`src/rtl/wb_register_file.sv`:
```
// Writeback-stage register file: fifteen 32-bit GPRs, R15 read as PC_In + PC_OFFSET,
// R15 writes turned into a registered one-cycle branch request, plus a saturating writeback counter.
module wb_register_file #(
  parameter logic [31:0] PC_OFFSET = 32'd8
) (
  input  logic        clk,
  input  logic        reset,
  input  logic [31:0] DataIn,
  input  logic [31:0] NonLoadDataIn,
  input  logic [3:0]  Rd_In,
  input  logic        LoadInst,
  input  logic        RF_EN,
  input  logic [3:0]  RA,
  input  logic [3:0]  RB,
  input  logic [3:0]  RC,
  output logic [31:0] PA,
  output logic [31:0] PB,
  output logic [31:0] PC_Out,
  input  logic [31:0] PC_In,
  output logic        PC_Load,
  output logic [31:0] PC_Target,
  output logic [15:0] wb_count
);

  logic [31:0] regs_r [0:14];
  logic        pc_load_r;
  logic [31:0] pc_target_r;
  logic [15:0] wb_count_r;

  logic [31:0] wb_data_s;
  logic [31:0] pc_read_s;
  logic        accept_s;
  logic        bypass_en_s;

  assign wb_data_s   = LoadInst ? DataIn : NonLoadDataIn;
  assign pc_read_s   = PC_In + PC_OFFSET;
  assign accept_s    = RF_EN & ~reset;
  // Forwarding only applies to array registers; R15 reads always see the fetch PC.
  assign bypass_en_s = accept_s & (Rd_In != 4'd15);

  // Port A read mux: PC view, same-cycle bypass, or stored value.
  always_comb begin
    PA = 32'd0;
    if (RA == 4'd15) begin
      PA = pc_read_s;
    end else if (bypass_en_s && (RA == Rd_In)) begin
      PA = wb_data_s;
    end else begin
      PA = regs_r[RA];
    end
  end

  // Port B read mux.
  always_comb begin
    PB = 32'd0;
    if (RB == 4'd15) begin
      PB = pc_read_s;
    end else if (bypass_en_s && (RB == Rd_In)) begin
      PB = wb_data_s;
    end else begin
      PB = regs_r[RB];
    end
  end

  // Port C (store data) read mux.
  always_comb begin
    PC_Out = 32'd0;
    if (RC == 4'd15) begin
      PC_Out = pc_read_s;
    end else if (bypass_en_s && (RC == Rd_In)) begin
      PC_Out = wb_data_s;
    end else begin
      PC_Out = regs_r[RC];
    end
  end

  // Register array, branch request and writeback counter; reset discards any concurrent write.
  always_ff @(posedge clk) begin
    if (reset) begin
      for (int i = 0; i < 15; i++) begin
        regs_r[i] <= 32'd0;
      end
      pc_load_r   <= 1'b0;
      pc_target_r <= 32'd0;
      wb_count_r  <= 16'd0;
    end else begin
      pc_load_r <= 1'b0;
      if (RF_EN) begin
        if (Rd_In == 4'd15) begin
          pc_load_r   <= 1'b1;
          pc_target_r <= wb_data_s;
        end else begin
          regs_r[Rd_In] <= wb_data_s;
        end
        if (wb_count_r != 16'hFFFF) begin
          wb_count_r <= wb_count_r + 16'd1;
        end else begin
          wb_count_r <= wb_count_r;
        end
      end else begin
        pc_target_r <= pc_target_r;
      end
    end
  end

  assign PC_Load   = pc_load_r;
  assign PC_Target = pc_target_r;
  assign wb_count  = wb_count_r;

endmodule

```
`config.mk`:
```
export PLATFORM = asap7
export DESIGN_NAME = wb_register_file
export DESIGN_NICKNAME = d
export VERILOG_FILES = /design/src/rtl/wb_register_file.sv
export SDC_FILE = /design/constraint.sdc
export NUM_CORES = 1
export LEC_CHECK = 0
export ABC_CLOCK_PERIOD_IN_PS = 330
export BUFFER_PORTS_ARGS = -buffer_cell BUFx4_ASAP7_75t_R
export CAP_MARGIN = 10
export CORE_ASPECT_RATIO = 0.8
export CORE_UTILIZATION = 40
export CORNER = TC
export DETAILED_ROUTE_END_ITERATION = 6
export PLACE_DENSITY_LB_ADDON = 0.15
export SETUP_SLACK_MARGIN = 10.0
export SLEW_MARGIN = 20
export SYNTH_ARGS = -nofsm -noshare
export SYNTH_HDL_FRONTEND = slang
export SYNTH_SLANG_ARGS = --single-unit
```
`constraint.sdc`:
```
# times in ps, capacitances in fF
create_clock -name clk -period 330 [get_ports clk]
set_clock_uncertainty 10 [all_clocks]
set_input_delay 16.5 -clock clk [delete_from_list [all_inputs] [get_ports clk]]
set_output_delay 16.5 -clock clk [all_outputs]
set_load 2 [all_outputs]
```
`asap7_excerpts/config.mk`:
```
# From asap7/config.mk (excerpt)
# A value set with ?= is a default, which the design's own settings replace.
export DONT_USE_CELLS          = *x1p*_ASAP7* *xp*_ASAP7*
export DONT_USE_CELLS          += SDF* ICG*
export MIN_ROUTING_LAYER       ?= M2
export MIN_CLK_ROUTING_LAYER   ?= M4
export MAX_ROUTING_LAYER       ?= M7
```
`asap7_excerpts/tech.lef`:
```
# From asap7/lef/asap7_tech_1x_201209.lef (excerpt)
LAYER M2
  TYPE ROUTING ;
  DIRECTION HORIZONTAL ;
  WIDTH 0.018 ;
  PITCH 0.045 0.036 ;
END M2
LAYER M3
  TYPE ROUTING ;
  DIRECTION VERTICAL ;
  PITCH 0.036 ;
  WIDTH 0.018 ;
END M3
LAYER M4
  TYPE ROUTING ;
  DIRECTION HORIZONTAL ;
  PITCH 0.048 ;
  WIDTH 0.024 ;
END M4
LAYER M5
  TYPE ROUTING ;
  DIRECTION VERTICAL ;
  PITCH 0.048 ;
  WIDTH 0.024 ;
END M5
LAYER M6
  TYPE ROUTING ;
  DIRECTION HORIZONTAL ;
  PITCH 0.064 ;
  WIDTH 0.032 ;
END M6
LAYER M7
  TYPE ROUTING ;
  DIRECTION VERTICAL ;
  PITCH 0.064 ;
  WIDTH 0.032 ;
  TYPE ROUTING ;
  DIRECTION VERTICAL ;
END M7
# From asap7/lef/asap7sc7p5t_28_R_1x_220121a.lef (excerpt)
SITE asap7sc7p5t
  CLASS CORE ;
  SIZE 0.054 BY 0.270 ;
END asap7sc7p5t
```
`asap7_excerpts/setRC.tcl`:
```
# From asap7/setRC.tcl (excerpt)
# Resistance in kohm and capacitance in fF, per um of wire. Final timing uses extracted values instead.
set_layer_rc -layer M2 -resistance 4.62311E-02 -capacitance 1.84542E-01
set_layer_rc -layer M3 -resistance 3.63251E-02 -capacitance 1.53955E-01
set_layer_rc -layer M4 -resistance 2.03083E-02 -capacitance 1.89434E-01
set_layer_rc -layer M5 -resistance 1.93005E-02 -capacitance 1.71593E-01
set_layer_rc -layer M6 -resistance 1.18619E-02 -capacitance 1.76146E-01
set_layer_rc -layer M7 -resistance 1.25311E-02 -capacitance 1.47030E-01
set_wire_rc -signal -resistance 3.23151E-02 -capacitance 1.73323E-01
set_wire_rc -clock -resistance 5.13971E-02 -capacitance 1.44549E-01
```
`asap7_excerpts/cells.lib`:
```
/* Excerpt of the cell library that the flow read, with its values unchanged. It holds, for a
   selection of cell families, the type with the most instances after synthesis of run 1. It also
   covers part of the worst setup path after layout of run 1. Some of that path's arcs have their
   delay table, in full. Of an arc's conditions, only those that set its delay on the path are kept.
   Units and nominal conditions, the same in each file, are given once. Other cells, attributes and
   tables are omitted. */
/* asap7/lib/NLDM/asap7sc7p5t_AO_RVT_TT_nldm_211120.lib.gz */
library (asap7sc7p5t_AO_RVT_TT_nldm_211120) {
  delay_model : table_lookup;
  capacitive_load_unit (1,ff);
  leakage_power_unit : "1pW";
  time_unit : "1ps";
  voltage_unit : "1V";
  nom_temperature : 25;
  nom_voltage : 0.7;
  operating_conditions (PVT_0P7V_25C) {
    process : 1;
    temperature : 25;
    voltage : 0.7;
  }
  lu_table_template (delay_template_7x7_x1) {
    variable_1 : input_net_transition;
    variable_2 : total_output_net_capacitance;
  }
  cell (AO221x1_ASAP7_75t_R) {
    area : 0.1458;
    pin (Y) {
      direction : output;
      function : "(A1 * A2) + (B1 * B2) + (C)";
      timing () {
        related_pin : "C";
        timing_sense : positive_unate;
        timing_type : combinational;
        when : "(A1 * !A2 * B1 * !B2)";
        cell_fall (delay_template_7x7_x1) {
          index_1 ("5, 10, 20, 40, 80, 160, 320");
          index_2 ("0.72, 1.44, 2.88, 5.76, 11.52, 23.04, 46.08");
          values ( \
            "29.3357, 32.9187, 38.8571, 49.1869, 68.3254, 105.827, 180.539", \
            "30.5744, 34.1732, 40.1273, 50.4464, 69.597, 107.093, 181.801", \
            "33.0316, 36.6469, 42.5917, 52.9165, 72.0667, 109.566, 184.281", \
            "37.7708, 41.3825, 47.3508, 57.5929, 76.772, 114.264, 188.982", \
            "45.1711, 48.9458, 55.1423, 65.6682, 84.9871, 122.51, 197.221", \
            "55.6067, 59.6719, 66.0975, 76.8383, 96.315, 134.085, 208.878", \
            "70.2011, 74.6807, 81.5841, 92.6948, 112.337, 150.068, 225.149" \
          );
        }
      }
    }
    pin (A1) {
      direction : input;
      capacitance : 0.47191;
    }
    pin (A2) {
      direction : input;
      capacitance : 0.437606;
    }
    pin (B1) {
      direction : input;
      capacitance : 0.517836;
    }
    pin (B2) {
      direction : input;
      capacitance : 0.484954;
    }
    pin (C) {
      direction : input;
      capacitance : 0.481658;
    }
  }
}
/* asap7/lib/NLDM/asap7sc7p5t_INVBUF_RVT_TT_nldm_220122.lib.gz */
library (asap7sc7p5t_INVBUF_RVT_TT_nldm_211120) {
  lu_table_template (delay_template_7x7_x1) {
    variable_1 : input_net_transition;
    variable_2 : total_output_net_capacitance;
  }
  cell (BUFx2_ASAP7_75t_R) {
    area : 0.0729;
    leakage_power () {
      value : 136.426;
    }
    pin (Y) {
      direction : output;
      function : "A";
    }
    pin (A) {
      direction : input;
      capacitance : 0.534279;
    }
  }
  cell (BUFx3_ASAP7_75t_R) {
    area : 0.08748;
    pin (Y) {
      direction : output;
      function : "A";
      timing () {
        related_pin : "A";
        timing_sense : positive_unate;
        timing_type : combinational;
        cell_rise (delay_template_7x7_x1) {
          index_1 ("5, 10, 20, 40, 80, 160, 320");
          index_2 ("1.44, 2.88, 5.76, 11.52, 23.04, 46.08, 92.16");
          values ( \
            "15.3359, 17.743, 21.9643, 29.8402, 45.2127, 75.7325, 136.685", \
            "17.108, 19.5031, 23.7218, 31.6066, 46.9681, 77.5072, 138.462", \
            "20.3993, 22.7706, 26.961, 34.7612, 50.1283, 80.6707, 141.619", \
            "25.6271, 28.069, 32.3295, 40.228, 55.5787, 85.9752, 146.954", \
            "32.6833, 35.2581, 39.5581, 47.4627, 62.842, 93.3083, 154.336", \
            "41.9449, 44.8229, 49.3642, 57.2867, 72.6131, 103.187, 164.469", \
            "53.6869, 56.99, 62.0785, 70.2437, 85.4655, 115.86, 176.886" \
          );
        }
      }
    }
    pin (A) {
      direction : input;
      capacitance : 0.62959;
    }
  }
}
/* asap7/lib/NLDM/asap7sc7p5t_OA_RVT_TT_nldm_211120.lib.gz */
library (asap7sc7p5t_OA_RVT_TT_nldm_211120) {
  cell (OA211x2_ASAP7_75t_R) {
    area : 0.11664;
    leakage_power () {
      value : 158.446;
    }
    pin (Y) {
      direction : output;
      function : "(A1 * B * C) + (A2 * B * C)";
    }
    pin (A1) {
      direction : input;
      capacitance : 0.488092;
    }
    pin (A2) {
      direction : input;
      capacitance : 0.516908;
    }
    pin (B) {
      direction : input;
      capacitance : 0.393812;
    }
    pin (C) {
      direction : input;
      capacitance : 0.404454;
    }
  }
}
/* asap7/lib/NLDM/asap7sc7p5t_SEQ_RVT_TT_nldm_220123.lib */
library (asap7sc7p5t_SEQ_RVT_TT_nldm_220123) {
  cell (DFFHQNx1_ASAP7_75t_R) {
    area : 0.2916;
    leakage_power () {
      value : 229.737;
    }
    pin (QN) {
      direction : output;
      function : "IQN";
    }
    pin (CLK) {
      direction : input;
      capacitance : 0.474736;
    }
    pin (D) {
      direction : input;
      capacitance : 0.558822;
    }
    ff (IQN,IQNN) {
      clocked_on : "CLK";
      next_state : "!D";
    }
  }
}
/* asap7/lib/NLDM/asap7sc7p5t_SIMPLE_RVT_TT_nldm_211120.lib.gz */
library (asap7sc7p5t_SIMPLE_RVT_TT_nldm_211120) {
  lu_table_template (delay_template_7x7_x1) {
    variable_1 : input_net_transition;
    variable_2 : total_output_net_capacitance;
  }
  cell (NAND2x1_ASAP7_75t_R) {
    area : 0.08748;
    leakage_power () {
      value : 91.2355;
    }
    pin (Y) {
      direction : output;
      function : "(!A) + (!B)";
    }
    pin (A) {
      direction : input;
      capacitance : 0.990183;
    }
    pin (B) {
      direction : input;
      capacitance : 0.990331;
    }
  }
  cell (OR3x1_ASAP7_75t_R) {
    area : 0.08748;
    leakage_power () {
      value : 98.7865;
    }
    pin (Y) {
      direction : output;
      function : "(A) + (B) + (C)";
    }
    pin (A) {
      direction : input;
      capacitance : 0.591509;
    }
    pin (B) {
      direction : input;
      capacitance : 0.553062;
    }
    pin (C) {
      direction : input;
      capacitance : 0.553348;
    }
  }
  cell (OR4x1_ASAP7_75t_R) {
    area : 0.10206;
    pin (Y) {
      direction : output;
      function : "(A) + (B) + (C) + (D)";
      timing () {
        related_pin : "B";
        timing_sense : positive_unate;
        timing_type : combinational;
        cell_fall (delay_template_7x7_x1) {
          index_1 ("5, 10, 20, 40, 80, 160, 320");
          index_2 ("0.72, 1.44, 2.88, 5.76, 11.52, 23.04, 46.08");
          values ( \
            "34.338, 38.4063, 45.0185, 56.0514, 75.7499, 113.464, 188.187", \
            "35.3552, 39.434, 46.0291, 57.0658, 76.7878, 114.492, 189.221", \
            "37.5363, 41.6042, 48.1986, 59.2439, 78.9521, 116.69, 191.4", \
            "42.1769, 46.2311, 52.866, 63.899, 83.5631, 121.275, 196.013", \
            "49.3899, 53.6617, 60.4896, 71.8317, 91.7006, 129.451, 204.191", \
            "60.6361, 65.0833, 72.185, 83.6649, 103.801, 142.077, 216.887", \
            "78.3083, 83.2131, 90.7215, 102.581, 122.955, 161.18, 236.412" \
          );
        }
      }
    }
    pin (A) {
      direction : input;
      capacitance : 0.596175;
    }
    pin (B) {
      direction : input;
      capacitance : 0.551855;
    }
    pin (C) {
      direction : input;
      capacitance : 0.547777;
    }
    pin (D) {
      direction : input;
      capacitance : 0.567232;
    }
  }
}
```
# The excerpt's cells in the synthesized netlist of run 1
synth_cell_usage:
  columns: ["lib_cell", "count", "area_um2"]
  rows:
  - ["NAND2x1", 642, 56.162]
  - ["OA211x2", 587, 68.468]
  - ["OR3x1", 560, 48.989]
  - ["DFFHQNx1", 529, 154.256]
  - ["BUFx2", 426, 31.055]
  - ["OR4x1", 87, 8.879]
  - ["BUFx3", 64, 5.599]
  - ["AO221x1", 32, 4.666]
  - ["types not in the excerpt (40)", 1845, 181.317]
  - ["all cells", 4772, 559.391]

# Cell delays on the worst setup path of the routed design of run 1
# Loads are pin plus wire capacitance. Wire resistance can move a delay away from a plain table lookup.
layout_launch:
  kind: "register to output"
  launch_clock_arrival_ps: 114.7
layout_path_arcs:
  columns: ["lib_cell", "arc", "edges", "input_wire_delay_ps", "input_transition_ps", "load_fF", "cell_delay_ps"]
  rows:
  - ["DFFHQNx1", "CLK -> QN", "rise -> rise", 0.0, 22.0, 2.86, 64.9]
  - ["BUFx3", "A -> Y", "rise -> rise", 0.2, 37.3, 1.74, 25.4]
  - ["NAND2x1", "B -> Y", "rise -> fall", 0.1, 10.5, 0.43, 7.4]
  - ["OA211x2", "B -> Y", "fall -> fall", 0.0, 7.1, 0.61, 33.5]
  - ["OA21x2", "A1 -> Y", "fall -> fall", 0.0, 12.7, 0.83, 24.3]
  - ["OR4x1", "B -> Y", "fall -> fall", 0.1, 9.1, 1.67, 40.1]
  - ["AND3x1", "B -> Y", "fall -> fall", 0.4, 21.2, 2.29, 25.5]
  - ["AO221x1", "C -> Y", "fall -> fall", 0.4, 20.2, 2.10, 39.3]
  - ["BUFx4f", "A -> Y", "fall -> fall", 0.4, 22.0, 2.16, 22.8]
layout_capture:
  arrival_time_ps: 399.7
  t_required_ps: 303.5
  path_slack_ps: -96.2

==> impl_metrics.json, run 1 <==
{
  "coreArea_um2": 1390,
  "grt_use_m4": 0.0755,
  "die_h_um": 35.4,
  "drcViolationCount": 0,
  "finalCriticalPeriod_ps": 426,
  "initial_utilization": 0.404,
  "power.internal_mw": 3.35,
  "port_buffers": 260,
  "clockBufferDepth": 3,
  "syn_area_um2": 559,
  "wl_m4_mm": 3.95,
  "die_area_um2": 1550,
  "tightest_slew_ps": 258,
  "seqPwrFrac": 0.403,
  "setup_viol": 96,
  "ys_warn_count": 2,
  "viasPerCell": 9.53,
  "fmax_mhz": 2350,
  "crit_path_cell_trace": "BUFx3 > NAND2x1 > OA211x2 > OA21x2 > OR4x1 > AND3x1 > AO221x1 > BUFx4f",
  "root_buffer": "BUFx8",
  "num_antenna_cells": 0,
  "cp-start-kind": "flop",
  "top_usage_layer": "M2",
  "gr-usage-m3": 0.328,
  "cts_tree": "built",
  "gp_congestion": 0.655,
  "crit_start": "regs_r[3][16]",
  "synth_cell_types": 48,
  "power_frac_comb": 0.266,
  "htreeDepth": 1,
  "yosysSeqAreaShare": 0.276,
  "drv_slew": 0,
  "critPathTopFamily": "compound AO/OA/AOI/OAI gates",
  "clock_power_share": 0.331,
  "drt_iter0_markers": 1307,
  "timing.max_cap.violations": 0,
  "power.switching_mw": 1.50,
  "worstPathArrival_ps": 400,
  "cp_slowest_cell": "DFFHQNx1",
  "worstPathMaxFanout": 3,
  "min_from": "reset",
  "rsz0062_at_grt": "yes",
  "grt_first_pass_wirelength_mm": 31.5,
  "mappedNetlistNets": 4888,
  "vdd_drop_max_uv": 6790,
  "critical_path_required_ps": 304,
  "finalHoldViolCount": 0,
  "timing.rr.start": "wb_count[14]",
  "dp_worst_setup_slack_ps": -38.2,
  "failed_checks": "setup timing",
  "syn_avg_cell_area_um2": 0.117,
  "post_route_cells_drive_above_1_share": 0.414,
  "critPathCaptureType": "output port",
  "wl_mm": 23.5,
  "finalCritPeriodShare": 1.29,
  "via_count": 54000,
  "num_rows": 123,
  "synthTopCellsByArea": "DFFHQNx1 (28%), OA211x2 (12%), OAI21x1 (11%)",
  "areaGrowthSynthToFinish_pct": 16.6,
  "wl_m3_mm": 10.5,
  "wl_m2_mm": 8.19,
  "netlist_instances": 4772,
  "yosysTopAreaCellShare": 0.276,
  "worstSetupPathType": "reg -> out",
  "clkSinkCount": 529,
  "hold_path_class": "in -> reg",
  "layout.nets": 5450,
  "max_stage_delay_ps": 65,
  "async_flop_share": 0,
  "cts_buffers": 31,
  "yosysTopAreaCell": "DFFHQNx1",
  "drtAntennaViolNets": 0,
  "status": "finished, violations left",
  "grtUsagem2": 0.412,
  "sw_frac_of_total": 0.309,
  "fp.dieW_um": 43.8,
  "crit_buf_inv": 2,
  "p_leak_nw": 675,
  "p_per_area_nw_per_um2": 7440,
  "fillCellCount": 7314,
  "grt_max_degree": 125,
  "firstDrtPassIters": 4,
  "synth_flop_cell": "DFFHQNx1",
  "routedWlPerCell_um": 4.15,
  "grt_pass1_vias": 43100,
  "clock_latency_ps": 115,
  "slew_headroom": 0.193,
  "grt_usage": 0.173,
  "clk_pin_slew_ps": 22,
  "grt-ovfl-total": 0,
  "io_pins": 261,
  "worst_slack_ps": -96.2,
  "hpwl_mm": 17.0,
  "fin_util": 0.471,
  "ys_ff_latch": 529
}
-- metrics by stage --
step / power (mW) / setup TNS (ps) / hold slack (ps) / std cells / area, um2
floorplan: 2.82 / 0 / 23.8 / 4772 / 559
global placement: 3.21 / -754 / 48.0 / 5348 / 612
detailed placement: 3.21 / -775 / 50.0 / 5348 / 612
CTS: 4.81 / -6872 / 0.0512 / 5638 / 649
global route: 4.92 / -7469 / 0.774 / 5665 / 652
finish: 4.85 / -6388 / 0.758 / 5665 / 652
-- cell usage after synthesis, drive strengths merged (19+ instances only) --
cell / number
NAND2: 643
OA211: 587
OR3: 560
DFFHQN: 529
OAI21: 527
BUF: 517
INV: 333
AND2: 197
AO21: 166
OA21: 125
OR4: 87
AND3: 85
NOR2: 54
AO22: 44
AOI21: 43
AO221: 37
OR2: 26
AND4: 25
AO32: 25
OAI22: 23
XOR2: 23
OA22: 22
XNOR2: 22
OA33: 19
-- power by group through the flow --
| stage | Sequential, mW | Clock (mW) | Combinational (mW) |
|---|---|---|---|
| finish | 1.96 | 1.60 | 1.29 |
| global route | 1.95 | 1.65 | 1.31 |
| CTS | 1.96 | 1.59 | 1.26 |
| detailed placement | 2.03 | 0 | 1.18 |
| global placement | 2.03 | 0 | 1.18 |
| floorplan | 2.03 | 0 | 0.795 |
-- registers in the layout (all words and copies together) (netlist names) --
register and count:
PC_Target 32, regs_r 480, wb_count 16, PC_Load 1
-- path summary, 6_finish.rpt --
check	cells past startpoint	end	slack, ps
max	8	PC_Out[16]	-96
min	4	regs_r[13][27]	0.8
max reg2reg	8	wb_count[3]	14
min reg2reg	2	regs_r[10][26]	53
-- kinds of logic (layout without fill, tap and decap cells) --
kind of cell,count (synthesis),in the layout,synth area share
XOR/XNOR,45,45,0.0130
buffers and inverters,850,1435,0.0987
AO/OA/AOI/OAI,1654,1654,0.343
flip-flops,529,529,0.276
AND/OR/NAND/NOR,1694,1694,0.270
-- metal layers --
metal,share of wire,up-vias
M5,0.035,16
M1,-,18100
M3,0.45,5192
M2,0.35,30100
M4,0.17,641
M6,0.0012,0
M7,0,-
-- final cells by class --
| class | instances | area (um2) | share of cell area |
|---|---|---|---|
| multi-input combinational | 3393 | 352 | 0.539 |
| tap | 308 | 8.98 | 0.0138 |
| timing repair buffer | 1046 | 108 | 0.166 |
| clock inverter | 10 | 1.50 | 0.00230 |
| sequential | 529 | 154 | 0.236 |
| clock buffer | 46 | 12.6 | 0.0194 |
| inverter | 333 | 14.8 | 0.0227 |
-- worst register-to-register path, delay by kind of cell (launching register included) --
family	cells	stage delay, ps
AOI/OAI and AO/OA	1	13
xor gates and xnor gates	1	39
buffers and inverters	2	49
DFF	1	60
and+or+nand+nor	4	135
-- timing repair --
| action | CTS | global route |
|---|---|---|
| pin swaps | 376 | 162 |
| cloned | 0 | 0 |
| setup endpoints to repair | 96 | 99 |
| gates resized for setup | 185 | 29 |
| hold buffers | 143 | 1 |
| endpoints found under the hold margin | 503 | 6 |
| setup buffers | 91 | 25 |
-- layout by cell type (no fill, tap or decap), types with 12 or more instances in the layout --
master,n
XOR2x2,20
AND3x4,13
OA21x2,125
OAI22x1,23
AOI22x1,17
AO21x1,163
BUFx4f,47
OA22x2,22
BUFx16f,28
OAI21x1,527
NAND2x1,641
OR3x1,560
AO22x2,34
OR2x2,26
OA211x2,587
NOR2x1,52
OA33x2,19
AOI21x1,43
BUFx6f,239
BUFx4,165
BUFx2,145
AO221x1,31
BUFx3,450
INVx1,314
XNOR2x2,22
AO32x1,24
OR4x1,87
DFFHQNx1,529
AOI211x1,12
AND3x1,64
AND2x2,195
INVx2,19
AND4x1,22
No activity file was read; power rests on OpenSTA's default activity.
==> run 2, diff against run 1 <==
--- a/config.mk
+++ b/config.mk
@@ -8,7 +8,7 @@
 export ABC_CLOCK_PERIOD_IN_PS = 330
 export BUFFER_PORTS_ARGS = -buffer_cell BUFx4_ASAP7_75t_R
 export CAP_MARGIN = 10
-export CORE_ASPECT_RATIO = 0.8
+export CORE_ASPECT_RATIO = 1.75
 export CORE_UTILIZATION = 40
 export CORNER = TC
 export DETAILED_ROUTE_END_ITERATION = 6
==> run 2 against run 1 <==
  * The flow still finishes with violations (setup timing)
  * First-iteration DRC count increased by 5.6%
  * Largest power group unchanged
  * Via count decreased by 1.3%
  * Register-to-register slack improved by 14 ps
  * Critical path type unchanged
  * Cell area increased by 0.59%
  * Maximum frequency increased by 5.8%
  * Worst setup slack improved by 23 ps
  * Wire length increased by 0.89%
==> impl_metrics.json, run 2 (same netlist as run 1, synthesis figures left out) <==
{
  "fmax_mhz": 2480,
  "vdd_drop_max_uv": 5460,
  "grt_first_pass_wirelength_mm": 31.7,
  "finalCritPeriodShare": 1.22,
  "worst_slack_ps": -73.0,
  "critical_path_required_ps": 304,
  "drtAntennaViolNets": 0,
  "routedWlPerCell_um": 4.12,
  "layout.nets": 5395,
  "rsz0062_at_grt": "yes",
  "clk_pin_slew_ps": 18,
  "placed_cell_area_um2": 618,
  "viasPerCell": 9.25,
  "grt_pass1_vias": 43700,
  "cts_tree": "built",
  "largest_register_ffs": 480,
  "coreArea_um2": 1390,
  "tns_ps": -4327,
  "fin_util": 0.473,
  "finalCriticalPeriod_ps": 403,
  "critPathCaptureType": "output port",
  "mostFrequentLayoutCell": "NAND2x1",
  "clockBufferDepth": 3,
  "cp-start-kind": "flop",
  "drt_iter0_markers": 1380,
  "final_cells": 5759,
  "die_h_um": 51.5,
  "wl_m4_mm": 2.80,
  "port_buffers": 260,
  "firstDrtPassIters": 5,
  "via_count": 53300,
  "largest_register": "regs_r",
  "hpwl_mm": 17.1,
  "gp_congestion": 0.655,
  "drcViolationCount": 0,
  "p_leak_nw": 678,
  "post_route_cells_drive_above_1_share": 0.405,
  "grt_max_degree": 132,
  "wl_mm": 23.7,
  "failed_checks": "setup timing",
  "initial_utilization": 0.403,
  "top_layer": "M7",
  "num_antenna_cells": 0,
  "fp.dieW_um": 30.3,
  "htreeDepth": 1,
  "status": "finished, violations left",
  "hold_ws_ps": 12.5,
  "wl_m2_mm": 7.40,
  "slew_headroom": 0.283,
  "power.total_mw": 5.04,
  "tightest_slew_ps": 230,
  "timing.max_cap.violations": 0,
  "crit_start": "regs_r[11][8]",
  "cts_buffers": 30,
  "hold_path_class": "in -> reg",
  "worstPathMaxFanout": 4,
  "dpl.cell_count": 5500,
  "drv_slew": 0,
  "dp_worst_setup_slack_ps": -16.3,
  "clkSinkCount": 529,
  "timing.rr.start": "wb_count[7]",
  "setup_viol": 96,
  "die_area_um2": 1560,
  "p_per_area_nw_per_um2": 7680,
  "worstSetupPathType": "reg -> out",
  "wl_m3_mm": 12.6,
  "min_from": "DataIn[11]",
  "num_rows": 182,
  "grt_usage": 0.174,
  "root_buffer": "BUFx16f",
  "grt-ovfl-total": 0,
  "design_area_um2": 656,
  "worstPathArrival_ps": 376,
  "areaGrowthSynthToFinish_pct": 17.3,
  "clock_latency_ps": 96,
  "final_cell_mix": "NAND2x1 (641), OA211x2 (587), OR3x1 (560), DFFHQNx1 (527), OAI21x1 (527)",
  "io_pins": 261,
  "finalHoldViolCount": 0
}
-- run 2: changes by cell type in the layout (fill, tap and decap cells not counted), sizes merged --
cell     previous run  this run
BUF              1092      1027
INV               341       350
CKINVDC             2         4
-- run 2: where the power goes --
group          leakage, nW  internal [mW]  switching [mW]
logic                  536          0.587           0.692
clock network         25.5           1.00           0.802
registers              116           1.93          0.0242
-- run 2: metal layers --
layer / vias to the layer above / global-route usage
M4: 545 / 0.0394
M5: 12 / 0.0408
M6: 4 / 0
M3: 4525 / 0.402
M2: 30200 / 0.353
M7: - / 0
M1: 18000 / -
-- run 2: path summary, 6_finish.rpt --
| check | endpoint | slack [ps] | cells past startpoint |
|---|---|---|---|
| max | PA[8] | -73 | 7 |
| min | PC_Target[11] | 12 | 5 |
| max reg2reg | wb_count[10] | 28 | 6 |
| min reg2reg | regs_r[0][25] | 53 | 2 |
-- run 2: cell type report --
| cell class | instances | area (um2) |
|---|---|---|
| clock buffers | 35 | 14.0 |
| clock inverters | 21 | 3.00 |
| fillers | 7399 | 732 |
| flip-flops and latches | 529 | 154 |
| repair buffers | 992 | 106 |
| multi-input cells | 3393 | 350 |
| well taps | 456 | 13.3 |
| inverters | 333 | 14.8 |
-- run 2: timing repair --
item / CTS / global route
hold buffers: 89 / 0
setup buffers: 94 / 19
endpoints found under the setup margin: 96 / 96
pin swaps: 421 / 168
hold endpoints to repair: 335 / 0
resized for setup: 173 / 18
-- run 2: critical path, cell delays in order (launching register included) --
cell      delay (ps)
DFFHQNx1          69
NAND2x1           12
OA211x2           36
OR3x1             34
OA211x2           38
OR3x1             29
AO32x1            36
BUFx4f            23
